===== src/rtl/pipelined_chunk_adder_pkg.sv =====
// Shared definitions for the chunked adder: FSM state encodings and a
// counter-width helper.
package pipelined_chunk_adder_pkg;

    typedef enum logic [1:0] {
        ST_IDLE = 2'd0,
        ST_RUN  = 2'd1,
        ST_DONE = 2'd2
    } state_e;

    // ceil(log2(n)), never less than 1 so a single-chunk counter still exists
    function automatic int clog2_min1(input int n);
        int r;
        r = 1;
        for (int i = 1; i < 31; i++) begin
            r = ((32'sd1 <<< i) < n) ? (i + 1) : r;
        end
        return r;
    endfunction

endpackage


===== src/rtl/chunk_adder.sv =====
// Combinational CHUNK-bit ripple-carry adder built from full-adder cells.
// Also exposes the carry into the top bit so the caller can form overflow.
module chunk_adder #(
    parameter int CHUNK = 8
) (
    input  logic [CHUNK-1:0] i_a,
    input  logic [CHUNK-1:0] i_b,
    input  logic             i_cin,
    output logic [CHUNK-1:0] o_sum,
    output logic             o_cout,
    output logic             o_ctop
);

    logic [CHUNK:0] w_carry;

    // ripple chain of full-adder cells, LSB first
    always_comb begin
        w_carry    = '0;
        o_sum      = '0;
        w_carry[0] = i_cin;
        for (int i = 0; i < CHUNK; i++) begin
            o_sum[i]       = i_a[i] ^ i_b[i] ^ w_carry[i];
            w_carry[i + 1] = (i_a[i] & i_b[i]) | (w_carry[i] & (i_a[i] ^ i_b[i]));
        end
    end

    assign o_cout = w_carry[CHUNK];
    assign o_ctop = w_carry[CHUNK-1];

endmodule


===== src/rtl/pipelined_chunk_adder.sv =====
// Multi-cycle WIDTH-bit adder/subtractor that sums CHUNK bits per clock,
// chaining chunks through a registered carry, with valid/ready on both sides.
module pipelined_chunk_adder
    import pipelined_chunk_adder_pkg::*;
#(
    parameter int WIDTH = 32,
    parameter int CHUNK = 8
) (
    input  logic             clk,
    input  logic             rst_n,
    input  logic             in_valid,
    output logic             in_ready,
    input  logic [WIDTH-1:0] in_a,
    input  logic [WIDTH-1:0] in_b,
    input  logic             in_c,
    input  logic             sub,
    output logic             out_valid,
    input  logic             out_ready,
    output logic [WIDTH-1:0] out_s,
    output logic             out_c,
    output logic             out_ovf
);

    localparam int N  = WIDTH / CHUNK;
    localparam int CW = clog2_min1(N);
    localparam logic [CW-1:0] LAST_IDX = CW'(N - 1);

    state_e           r_state;
    state_e           w_state_next;
    logic [WIDTH-1:0] r_a;
    logic [WIDTH-1:0] r_b;
    logic [WIDTH-1:0] r_s;
    logic [WIDTH-1:0] w_s_next;
    logic [CW-1:0]    r_cnt;
    logic             r_carry;
    logic             r_c;
    logic             r_ovf;
    logic [CHUNK-1:0] w_a_chunk;
    logic [CHUNK-1:0] w_b_chunk;
    logic [CHUNK-1:0] w_sum;
    logic             w_cout;
    logic             w_ctop;
    logic             w_last;

    assign w_last = (r_cnt == LAST_IDX);

    // select chunk r_cnt of the frozen operands
    always_comb begin
        w_a_chunk = '0;
        w_b_chunk = '0;
        for (int j = 0; j < N; j++) begin
            w_a_chunk = w_a_chunk | ((r_cnt == CW'(j)) ? r_a[j*CHUNK +: CHUNK] : '0);
            w_b_chunk = w_b_chunk | ((r_cnt == CW'(j)) ? r_b[j*CHUNK +: CHUNK] : '0);
        end
    end

    chunk_adder #(
        .CHUNK(CHUNK)
    ) u_chunk_adder (
        .i_a   (w_a_chunk),
        .i_b   (w_b_chunk),
        .i_cin (r_carry),
        .o_sum (w_sum),
        .o_cout(w_cout),
        .o_ctop(w_ctop)
    );

    // drop the chunk result into its slot of the sum register
    always_comb begin
        w_s_next = r_s;
        for (int j = 0; j < N; j++) begin
            w_s_next[j*CHUNK +: CHUNK] = (r_cnt == CW'(j)) ? w_sum : r_s[j*CHUNK +: CHUNK];
        end
    end

    // next-state logic
    always_comb begin
        w_state_next = r_state;
        case (r_state)
            ST_IDLE: w_state_next = in_valid  ? ST_RUN  : ST_IDLE;
            ST_RUN:  w_state_next = w_last    ? ST_DONE : ST_RUN;
            ST_DONE: w_state_next = out_ready ? ST_IDLE : ST_DONE;
            default: w_state_next = ST_IDLE;
        endcase
    end

    // state register
    always_ff @(posedge clk or negedge rst_n) begin
        if (!rst_n) begin
            r_state <= ST_IDLE;
        end else begin
            r_state <= w_state_next;
        end
    end

    // operand capture and per-chunk accumulation; subtract is A + ~B + 1
    always_ff @(posedge clk or negedge rst_n) begin
        if (!rst_n) begin
            r_a     <= '0;
            r_b     <= '0;
            r_s     <= '0;
            r_cnt   <= '0;
            r_carry <= 1'b0;
            r_c     <= 1'b0;
            r_ovf   <= 1'b0;
        end else begin
            case (r_state)
                ST_IDLE: begin
                    if (in_valid) begin
                        r_a     <= in_a;
                        r_b     <= sub ? ~in_b : in_b;
                        r_carry <= sub ? 1'b1 : in_c;
                        r_cnt   <= '0;
                    end
                end
                ST_RUN: begin
                    r_s     <= w_s_next;
                    r_carry <= w_cout;
                    r_cnt   <= w_last ? '0 : (r_cnt + CW'(1'b1));
                    if (w_last) begin
                        r_c   <= w_cout;
                        r_ovf <= w_ctop ^ w_cout;
                    end
                end
                default: begin
                    r_cnt <= r_cnt;
                end
            endcase
        end
    end

    assign in_ready  = (r_state == ST_IDLE);
    assign out_valid = (r_state == ST_DONE);
    assign out_s     = r_s;
    assign out_c     = r_c;
    assign out_ovf   = r_ovf;

endmodule


===== config.mk =====
export PLATFORM = ihp-sg13g2
export DESIGN_NAME = pipelined_chunk_adder
export DESIGN_NICKNAME = d
export VERILOG_FILES = /design/src/rtl/pipelined_chunk_adder_pkg.sv /design/src/rtl/chunk_adder.sv /design/src/rtl/pipelined_chunk_adder.sv
export SDC_FILE = /design/constraint.sdc
export NUM_CORES = 1
export LEC_CHECK = 0
export BUFFER_PORTS_ARGS = -buffer_cell sg13g2_buf_1
export CAP_MARGIN = 20
export CORE_UTILIZATION = 55
export DETAILED_ROUTE_END_ITERATION = 12
export GPL_TIMING_DRIVEN = 0
export PLACE_DENSITY = 0.92
export RECOVER_POWER = 25
export SKIP_CTS_REPAIR_TIMING = 1
export SYNTH_ARGS = -nofsm -noshare
export SYNTH_HDL_FRONTEND = slang
export SYNTH_SLANG_ARGS = --single-unit

===== constraint.sdc =====
create_clock -name clk -period 1.96 [get_ports clk]
set_input_delay 0.098 -clock clk [delete_from_list [all_inputs] [get_ports clk]]
set_output_delay 0.098 -clock clk [all_outputs]
set_load 0.005 [all_outputs]

## Word level (Yosys, flattened, before mapping)

Index checks and enable logic that the tools add are counted.
Widths: inputs -> output; s select.

| word-level totals | value |
|---|---|
| register bits | 103 |
| latch bits | 0 |
| bits in writable memories | 0 |
| bits in read-only memories | 0 |
| input bits | 70 |
| output and inout port bits | 36 |
| logic and storage cells | 94 |
| memories kept | 0 |

| cells by class | value |
|---|---|
| add/sub/neg operators | 1 |
| multiply operators | 0 |
| divide/modulo/power cells | 0 |
| order comparisons | 0 |
| eq/ne operators | 6 |
| shifts and indexed selects | 0 |
| multiplexer cells | 19 |
| bitwise gates (word level) | 48 |
| reductions and logical operators | 9 |

Operators by type and width:

| kind | count |
|---|---|
| $mux 8 | 8 |
| $or 8x8->8 | 6 |
| $mux 32 | 1 |
| $not 32->32 | 1 |
| $xor 1x1->1 | 17 |
| $and 1x1->1 | 16 |
| $reduce_and 2->1 | 6 |
| $mux 2 | 4 |
| $or 1x1->1 | 8 |
| $eq 2x2->1 const B | 3 |
| $pmux 2 s3 | 1 |
| $eq 2x1->1 const B | 2 |
| $logic_not 2->1 | 2 |
| $pmux 2 s2 | 1 |
| $mux 1 | 3 |
| $add 2x1->2 const B | 1 |
| $ne 2x2->1 const B | 1 |
| $pmux 1 s2 | 1 |
| $reduce_bool 2->1 | 1 |

## Logic depth before layout (Yosys ltp)

Gate-level depths: netlist (run 1).

| logic depth | value |
|---|---|
| word-level depth | 23 |
| depth in mapped cells | 9 |
| gate-level depth less buffers | 7 |

## Cells and area by module

A second synthesis (run 1) with hierarchy kept.

| unflattened totals | value |
|---|---|
| cells, all modules | 350 |
| area, all modules | 9,006.6 µm² |

By module, submodules not included:

| module | instances | cells each | area an instance (µm²) | seq. area each (µm²) |
|---|---|---|---|---|
| pipelined_chunk_adder | 1 | 295 | 8,417.0 | 5,045.8 |
| chunk_adder | 1 | 55 | 589.6 | 0.0 |

## Worst setup path after synthesis (run 1)

Ideal clock, no wire load.

| path | value |
|---|---|
| kind | register to register |
| from | reg r_cnt[1] |
| to | reg r_s[14], in the netlist out_s[14] |
| setup time | 0.123 ns |
| data arrival time | 1.343 ns |
| required time | 1.837 ns |
| setup slack | 0.495 ns |
| stages on the path, launching flop included | 10 |
| buffers on the path | 2 |
| period minus slack after synthesis | 1.465 ns |
| cells stage by stage | dfrbpq_1 -> buf_16 -> buf_16 -> mux4_1 -> and2_1 -> nand3b_1 -> o21ai_1 -> or2_1 -> nand3_1 -> mux2_1 |

| on the way | value |
|---|---|
| cells in the longest elaborated chain, start to end | 19 |
| elaborated cells on any way between the ends | 45 |
| classes of those cells | 3 x eq/ne; 8 x mux; 32 x bitwise; 2 x reduce/logical |

Ends and longest elaborated chain:

| item | line | RTL |
|---|---|---|
| start: declaration | pipelined_chunk_adder.sv:34 | `logic [CW-1:0] r_cnt;` |
| start signal: assignment | pipelined_chunk_adder.sv:119 | `r_cnt <= w_last ? '0 : (r_cnt + CW'(1'b1));` |
| start signal: assignment | pipelined_chunk_adder.sv:126 | `r_cnt <= r_cnt;` |
| $eq 2x1->1 / $logic_not 2->1 (equally long branches) | pipelined_chunk_adder.sv:52, pipelined_chunk_adder.sv:53, pipelined_chunk_adder.sv:72 |  |
| $mux 8, on equally long branches | pipelined_chunk_adder.sv:52, pipelined_chunk_adder.sv:53 |  |
| $or 8x8->8, on equally long branches (3 in a row) | pipelined_chunk_adder.sv:52, pipelined_chunk_adder.sv:53 |  |
| $xor 1x1->1 | chunk_adder.sv:23 | `w_carry[i + 1] = (i_a[i] & i_b[i]) \| (w_carry[i] & (i_a[i] ^ i_b[i]));` |
| $and 1x1->1 | chunk_adder.sv:23 |  |
| $or 1x1->1 | chunk_adder.sv:23 |  |
| $and 1x1->1 | chunk_adder.sv:23 |  |
| $or 1x1->1 | chunk_adder.sv:23 |  |
| $and 1x1->1 | chunk_adder.sv:23 |  |
| $or 1x1->1 | chunk_adder.sv:23 |  |
| $and 1x1->1 | chunk_adder.sv:23 |  |
| $or 1x1->1 | chunk_adder.sv:23 |  |
| $and 1x1->1 | chunk_adder.sv:23 |  |
| $or 1x1->1 | chunk_adder.sv:23 |  |
| $and 1x1->1 | chunk_adder.sv:23 |  |
| $or 1x1->1 | chunk_adder.sv:23 |  |
| $xor 1x1->1 | chunk_adder.sv:22 | `o_sum[i] = i_a[i] ^ i_b[i] ^ w_carry[i];` |
| end signal: assignment | pipelined_chunk_adder.sv:117 | `r_s <= w_s_next;` |
| end: declaration | pipelined_chunk_adder.sv:32 | `logic [WIDTH-1:0] r_s;` |

Parallel ways exist; a longest one is shown, timed or not.
A chain may end at the register's enable or synchronous reset.

## Worst setup path after layout (run 1)

Same ends and word-level chain as after synthesis.

==> results.json, run 1 <==
{
  "min_path_cells": 3,
  "finalHoldViolations": 1,
  "drv_fanout": 1,
  "tightest_slew_ps": 330,
  "path_max_fanout": 8,
  "clock_latency_ps": 340,
  "start_kind": "flip-flop",
  "core-area_sq_um": 15900,
  "crit_arrival_ps": 2120,
  "cts_made_buffers": 17,
  "netlist_area_sq_um": 9030,
  "synth_ff_type": "dfrbpq_1",
  "start_util": 0.567,
  "synth_compound_area_frac": 0.0635,
  "clk_pin_slew_ps": 40,
  "n_antenna_cell": 0,
  "cts_tree": "built",
  "synth_simple_gate_area_frac": 0.0825,
  "irDropWorstVdd_uv": 6520,
  "port_buffers": 104,
  "finalMaxSlewViolations": 0,
  "relSlewSlack": 0.869,
  "ys_types": 28,
  "reg2reg_depth": 12,
  "fin_crit_sh": 0.973,
  "grt_max_degree": 17,
  "wl_per_cell_microns": 33.0,
  "ios": 106,
  "antenna_found_initial": 0,
  "h-tree-depth": 4,
  "synth.largest_area_cell": "dfrbpq_1",
  "areaGrowthSynthToFinish_pct": 28.5,
  "clock_sinks": 103,
  "drc": 0,
  "drive_above_1_share": 0.0448,
  "postPlaceCellArea_sq_um": 10100,
  "setup-tns-final_ps": 0,
  "hp-start": "in_b[6]",
  "ant_nets": 0,
  "nets": 710,
  "synth.avg_cell_area_sq_um": 22.1,
  "synth_mux_area_frac": 0.184,
  "yosys-top-cells-area": "dfrbpq_1 (56%), mux2_1 (12%), xnor2_1 (6.9%)",
  "hold_end": "r_b[6]",
  "vias": 4098,
  "cts-root-buf": "buf_4",
  "r2r_end": "out_s[14]",
  "yosysWarnings": 1,
  "run_status": "finished with violations",
  "fin_worst_skew_ps": 5.83,
  "worst-r2r-setup-slack_ps": 50,
  "drv_cap": 0,
  "grt_pass1_wl_mm": 28.2,
  "clock_path_buffers": 2,
  "grt_usage": 0.0963,
  "worstReg2RegStart": "r_cnt[1]",
  "synth_xor_area_frac": 0.0755,
  "grt_pass1_vias": 3852,
  "min-delay-path-class": "in -> reg",
  "crit_type": "reg -> reg",
  "whs_ps": -3.07,
  "critPathRequiredTime_ps": 2180,
  "final_area_sq_um": 11600,
  "grt_overflow_total": 0,
  "synth_common_cells": "dfrbpq_1 (103), mux2_1 (58), nand2_1 (50)",
  "critPathCaptureType": "flip-flop",
  "finalWirelength_mm": 21.3,
  "routabilityCongestion": 0.526,
  "nFillCells": 628,
  "std_cell_rows": 33,
  "yosys_register_bits": 103,
  "p_leak_nw": 373,
  "power_density_nw_per_um2": 850,
  "hpwl_mm": 15.2,
  "fp.dieW_microns": 163,
  "violations": "negative hold slack, max-fanout violations",
  "setup_violations": 0,
  "netlist_instances": 408,
  "synth_top_area_share": 0.559,
  "dr.pass1.iters": 4,
  "via_per_inst": 6.33,
  "die_area_sq_um": 26600,
  "timing.fmax_ghz": 0.524,
  "yosysSeqAreaShare": 0.559,
  "tap_cells": 0,
  "synth_most_common_cell": "dfrbpq_1",
  "fin_crit_ps": 1910,
  "syn-num-nets": 478,
  "drt_iter0_drc": 463,
  "die_h_microns": 163,
  "synth_comb_area_leader": "multiplexers"
}
[how the worst max path moves through the flow]
stage             start  depth (start not counted)  slack, ps   endpoint
3_5_place_dp   r_cnt[1]                         10       -200  out_s[14]
3_3_place_gp      rst_n                          1       -640   out_s[8]
4_1_cts        r_cnt[1]                         10       -210  out_s[14]
2_1_floorplan  r_cnt[1]                          9        490  out_s[14]
6_report       r_cnt[1]                         12         50  out_s[14]
5_1_grt        r_cnt[1]                          9        -40  out_s[15]
[state kept, by name (all words and copies together), names as in the netlist]
| name | count |
|---|---|
| r_a | 32 |
| out_ovf | 1 |
| out_c | 1 |
| r_carry | 1 |
| out_s | 32 |
| r_b | 32 |
| r_cnt | 2 |
| r_state | 2 |
[through the flow]
| step | std cells | setup slack [ps] | utilization | total power, mW |
|---|---|---|---|---|
| final | 647 | 52.1 | 0.729 | 9.86 |
| after global placement | 512 | -639 | 0.615 | 8.09 |
| after global routing | 647 | -44.3 | 0.729 | 10.4 |
| after floorplan | 408 | 495 | - | 7.31 |
| after CTS | 576 | -214 | 0.660 | 9.59 |
| after detailed placement | 550 | -199 | 0.632 | 8.44 |
[area by class of cell]
type	instances	area, sq um	area share
Buffer	27	314	0.0270
Timing Repair Buffer	213	2130	0.184
Inverter	2	10.9	0.000938
Sequential cell	103	5050	0.435
Multi-Input combinational cell	276	3660	0.316
Clock buffer	17	392	0.0338
Clock inverter	9	49.0	0.00422
[layout by cell type (no fill, tap or decap), drive strengths merged, types with 11 or more instances in the layout]
cell	Yosys	routed
mux2	58	58
dfrbpq	103	103
dlygate4sd3	0	62
xnor2	43	43
mux4	16	16
o21ai	43	43
inv	2	11
nand2	50	50
a21oi	17	17
buf	27	195
nor2	17	17
[where the power goes]
part,switching [mW],internal [mW]
sequential,0.373,4.31
clock,0.516,0.630
combinational,2.02,2.01
total,2.91,6.95
[cells by family after synthesis]
logic type,Yosys count
multiplexers,74
flip-flops,103
XOR/XNOR,47
buffers and inverters,29
AND/OR/NAND/NOR,93
AO/OA/AOI/OAI,62
[routing by layer]
layer	wire length [microns]	global-route usage
Metal5	0	0
Metal4	1890	0.00396
Metal3	8090	0.140
Metal2	11400	0.255
[critical path, stage by stage (launching register included)]
cell      delay [ps]
dfrbpq_1         230
buf_16           110
buf_16            70
buf_4            150
mux4_1           300
and2_1           110
nand3b_1         130
o21ai_1          170
buf_1            130
nand4_1          110
nand3_1           60
buf_4            110
mux2_1           100
No activity file was read; power rests on OpenSTA's default activity.
==> run 2: changes to the inputs <==
- BUFFER_PORTS_ARGS: -buffer_cell sg13g2_buf_1 -> unset
- DONT_BUFFER_PORTS: unset -> 1
- PLACE_DENSITY: 0.92 -> 0.85
- RECOVER_POWER: 25 -> 50
==> run 2 against run 1 <==
Compared with the run above: the run ends with max-capacitance violations, max-fanout violations unresolved; wire length down 14%; combinational power down 6.9%; worst setup slack better by 72 ps; global-route usage down 1.1 points; register-to-register slack better by 70 ps; sequential cell count unchanged; critical path depth down 1; largest power group unchanged; critical endpoint is now out_s[15]; fmax up 3.9%; die area unchanged; largest cell class unchanged; utilization down 5.0 points; hold slack better by 90 ps; highest routed layer unchanged.
==> results.json, run 2 (same netlist as run 1, synthesis figures left out) <==
{
  "final_common_cell": "dfrbpq_1",
  "r2r_end": "out_s[15]",
  "antenna_found_initial": 0,
  "tightest_slew_ps": 1380,
  "core-area_sq_um": 15900,
  "min-delay-path-class": "in -> reg",
  "drv_fanout": 2,
  "path_max_fanout": 8,
  "hpwl_mm": 13.1,
  "clock_sinks": 103,
  "start_util": 0.567,
  "seqPwrFrac": 0.492,
  "setup_violations": 0,
  "cp_slowest_cell": "mux4_1",
  "tap_cells": 0,
  "hp-start": "in_valid",
  "critPathRequiredTime_ps": 2170,
  "reg2reg_depth": 11,
  "grt_pass1_vias": 3294,
  "grt_max_degree": 104,
  "dr.pass1.iters": 4,
  "worstReg2RegStart": "r_cnt[0]",
  "die_area_sq_um": 26600,
  "relSlewSlack": 0.450,
  "grt_overflow_total": 0,
  "min_path_cells": 5,
  "cts_made_buffers": 17,
  "via_per_inst": 6.66,
  "switching_power_mw": 2.78,
  "seq_area_sq_um": 5050,
  "fp.dieW_microns": 163,
  "worst-r2r-setup-slack_ps": 120,
  "ios": 106,
  "critPathMaxStageDelay_ps": 200,
  "whs_ps": 87.2,
  "h-tree-depth": 4,
  "internal-power_mw": 6.86,
  "std_cell_rows": 33,
  "finalWirelength_mm": 18.4,
  "die_h_microns": 163,
  "rsz0062_at_grt": "false",
  "final_cell_mix": "dfrbpq_1 (103), dlygate4sd3_1 (66), mux2_1 (58), nand2_1 (49)",
  "finalMaxSlewViolations": 0,
  "irDropWorstVdd_uv": 12400,
  "power_frac_clock": 0.118,
  "critical-path-top-delay-family": "buffers and inverters",
  "fin_crit_ps": 1840,
  "drt_iter0_drc": 306,
  "run_status": "finished with violations",
  "combPwrFrac": 0.390,
  "n_antenna_cell": 0,
  "nets": 592,
  "cp_num_buf_inv": 5,
  "clock_path_buffers": 2,
  "violations": "max-capacitance violations, max-fanout violations",
  "wl_per_cell_microns": 34.8,
  "dpl.cell_count": 428,
  "ant_nets": 0,
  "grt_usage": 0.0854,
  "fin_worst_skew_ps": 5.56,
  "cts-root-buf": "buf_4",
  "sw_frac_of_total": 0.288,
  "drc": 0,
  "areaGrowthSynthToFinish_pct": 19.6,
  "start_kind": "flip-flop",
  "timing.fmax_ghz": 0.545,
  "clock_latency_ps": 340,
  "clk_pin_slew_ps": 40,
  "multi_input_area_sq_um": 3670,
  "port_buffers": 0,
  "grt_pass1_wl_mm": 24.8,
  "crit_type": "reg -> reg",
  "vias": 3524,
  "critPathCaptureType": "flip-flop",
  "crit_arrival_ps": 2050,
  "drive_above_1_share": 0.0624,
  "finalNonFillerCells": 529,
  "power_density_nw_per_um2": 892,
  "fin_crit_sh": 0.937,
  "routabilityCongestion": 0.517,
  "p_leak_nw": 419,
  "drv_cap": 1,
  "cts_tree": "built",
  "finalHoldViolations": 0,
  "hold_end": "r_carry",
  "nFillCells": 655,
  "crit_chain": "buf_2, buf_8, buf_4, buf_8, buf_2, mux4_1, xor2_1, and3_1, a21oi_2, xnor2_1, o21ai_1"
}
==> run 2: power groups by stage <==
stage	Sequential [mW]	Combinational [mW]	Clock [mW]
after floorplan	4.58	2.72	0
after global routing	4.84	4.10	1.22
after global placement	4.73	3.21	0
after detailed placement	4.77	3.42	0
final	4.74	3.76	1.14
after CTS	4.74	3.44	1.15
==> run 2: through the flow <==
step	total power, mW	setup TNS [ps]	area [sq um]	utilization	setup slack (ps)
2_1_floorplan	7.31	0	9030	-	495
5_1_grt	10.2	0	10800	0.678	7.61
3_3_place_gp	7.94	0	9030	0.567	283
3_5_place_dp	8.19	-3460	9180	0.576	-245
6_report	9.64	0	10800	0.678	124
4_1_cts	9.33	-3900	9620	0.604	-284
==> run 2: layer usage <==
layer   routed length, microns  vias to the layer above  GRT usage  part of all wire
Metal4                     562                        0          0             0.031
Metal2                   10200                     1664      0.216              0.55
Metal1                       -                     1749          -                 -
Metal5                       0                        -          0                 0
Metal3                    7650                      111      0.135              0.42
==> run 2: worst max path at each step <==
stage	startpoint	to	slack (ps)	cells past startpoint
2_1_floorplan	r_cnt[1]	out_s[14]	490	9
3_3_place_gp	r_cnt[1]	out_s[14]	280	9
3_5_place_dp	r_cnt[0]	out_s[15]	-240	11
4_1_cts	r_cnt[0]	out_s[15]	-280	11
5_1_grt	r_cnt[0]	out_s[15]	8	11
6_report	r_cnt[0]	out_s[15]	120	11
==> run 2: cell type report <==
| type | instances | share of cell area |
|---|---|---|
| sequential | 103 | 0.467 |
| multi-input combinational | 276 | 0.339 |
| timing repair buffer | 95 | 0.123 |
| clock buffer | 17 | 0.0363 |
| buffer | 27 | 0.0291 |
| clock inverter | 9 | 0.00453 |
| inverter | 2 | 0.00101 |
==> run 2: worst min-delay path, delay by kind of cell <==
| kind | cells | cell delay (ps) |
|---|---|---|
| AO/OA/AOI/OAI | 3 | 160 |
| AND/OR/NAND/NOR | 2 | 130 |
==> run 3: changes to the inputs <==
- CTS_BUF_LIST: unset -> sg13g2_buf_8
==> run 3 against run 2 <==
Compared with the run above: the flow finishes with violations (negative hold slack, max-fanout violations); critical endpoint unchanged; clock-buffer cell count unchanged; die area unchanged; cell count down 6.0%; highest routed layer is now Metal5; global-route usage is essentially flat; sequential cell count unchanged; first-iteration DRC count decreased by 15%; critical path type unchanged; design area is 4.7% lower; hold slack lost 110 ps.
==> results.json, run 3 (same netlist as run 1, synthesis figures left out) <==
{
  "cts_made_buffers": 17,
  "setup_ws_ps": 121,
  "fin_crit_sh": 0.938,
  "setup-tns-final_ps": 0,
  "drv_cap": 0,
  "ant_nets": 0,
  "worstReg2RegStart": "r_cnt[0]",
  "timing.fmax_ghz": 0.544,
  "path_max_fanout": 8,
  "cts-root-buf": "buf_8",
  "rsz0062_at_grt": "false",
  "tap_cells": 0,
  "clk_pin_slew_ps": 30,
  "fp.dieW_microns": 163,
  "critPathCaptureType": "flip-flop",
  "min-delay-path-class": "in -> async",
  "drc": 0,
  "ios": 106,
  "postPlaceCellArea_sq_um": 9180,
  "drt_iter0_drc": 259,
  "reg2reg_depth": 11,
  "r2r_end": "out_s[15]",
  "wl_per_cell_microns": 35.1,
  "crit_type": "reg -> reg",
  "clock_path_buffers": 2,
  "routabilityCongestion": 0.517,
  "nFillCells": 687,
  "grt_max_degree": 104,
  "die_h_microns": 163,
  "fin_worst_skew_ps": 6.03,
  "worst-r2r-setup-slack_ps": 120,
  "nets": 560,
  "start_util": 0.567,
  "grt_overflow_total": 0,
  "final_cell_mix": "dfrbpq_1 (103), mux2_1 (58), nand2_1 (49)",
  "die_area_sq_um": 26600,
  "dr.pass1.iters": 5,
  "hpwl_mm": 13.1,
  "n_antenna_cell": 0,
  "via_per_inst": 6.59,
  "final_area_sq_um": 10300,
  "areaGrowthSynthToFinish_pct": 14.0,
  "violations": "negative hold slack, max-fanout violations",
  "h-tree-depth": 4,
  "whs_ps": -22.6,
  "port_buffers": 0,
  "grt_pass1_vias": 3294,
  "std_cell_rows": 33,
  "crit_arrival_ps": 1930,
  "grt_pass1_wl_mm": 24.8,
  "drv_fanout": 3,
  "finalMaxSlewViolations": 0,
  "core-area_sq_um": 15900,
  "start_kind": "flip-flop",
  "tightest_slew_ps": 644,
  "fin_crit_ps": 1840,
  "clock_sinks": 103,
  "setup_violations": 0,
  "critPathRequiredTime_ps": 2050,
  "preCtsSetupSlack_ps": -245,
  "cts_tree": "built",
  "finalHoldViolations": 37,
  "relSlewSlack": 0.743,
  "grt_usage": 0.0856,
  "final_common_cell": "dfrbpq_1",
  "finalWirelength_mm": 17.4,
  "vias": 3274,
  "drive_above_1_share": 0.0644,
  "run_status": "finished with violations",
  "clock_latency_ps": 230,
  "antenna_found_initial": 0
}
## run 3: cell types whose count changed in the layout (fill, tap and decap cells not counted)
cell and change:
buf_4 -1, buf_2 -1, dlygate4sd3_1 -31, buf_8 +1
## run 3: layout make-up
| cell class | instances | area, sq um | share of cell area |
|---|---|---|---|
| buffer | 27 | 314 | 0.0305 |
| clock buffer | 17 | 401 | 0.0389 |
| clock inverter | 9 | 49.0 | 0.00476 |
| inverter | 2 | 10.9 | 0.00106 |
| multi-input combinational | 276 | 3670 | 0.356 |
| sequential | 103 | 5050 | 0.490 |
| timing repair buffer | 63 | 811 | 0.0788 |
## run 3: metal layers
metal	global-route usage	up-vias	share of wire	wire, microns
Metal5	0	-	0.00052	9
Metal2	0.216	1534	0.54	9430
Metal4	0	3	0.017	305
Metal1	-	1682	-	-
Metal3	0.135	55	0.44	7690
## run 3: critical path, stage by stage, from the launching register on
cell and delay [ps]:
dfrbpq_1 180, buf_2 150, buf_8 110, buf_4 140, buf_8 100, buf_2 130
mux4_1 200, xor2_1 110, and3_1 150, a21oi_2 120, xnor2_1 170, o21ai_1 130
## run 3: worst max-delay path by stage
| stage | endpoint | start | depth (start not counted) | slack (ps) |
|---|---|---|---|---|
| 6_report | out_s[15] | r_cnt[0] | 11 | 120 |
| 3_3_place_gp | out_s[14] | r_cnt[1] | 9 | 280 |
| 3_5_place_dp | out_s[15] | r_cnt[0] | 11 | -240 |
| 4_1_cts | out_s[15] | r_cnt[0] | 11 | -280 |
| 2_1_floorplan | out_s[14] | r_cnt[1] | 9 | 490 |
| 5_1_grt | out_s[15] | r_cnt[0] | 11 | 10 |
## run 3: stage by stage
step / cells / utilization
3_5_place_dp: 428 / 0.576
2_1_floorplan: 408 / -
3_3_place_gp: 408 / 0.567
4_1_cts: 454 / 0.605
5_1_grt: 497 / 0.647
6_report: 497 / 0.647
Power of run 3 is not shown: default switching activity piles up to over one toggle a cycle in this logic, so the estimate is an artifact.
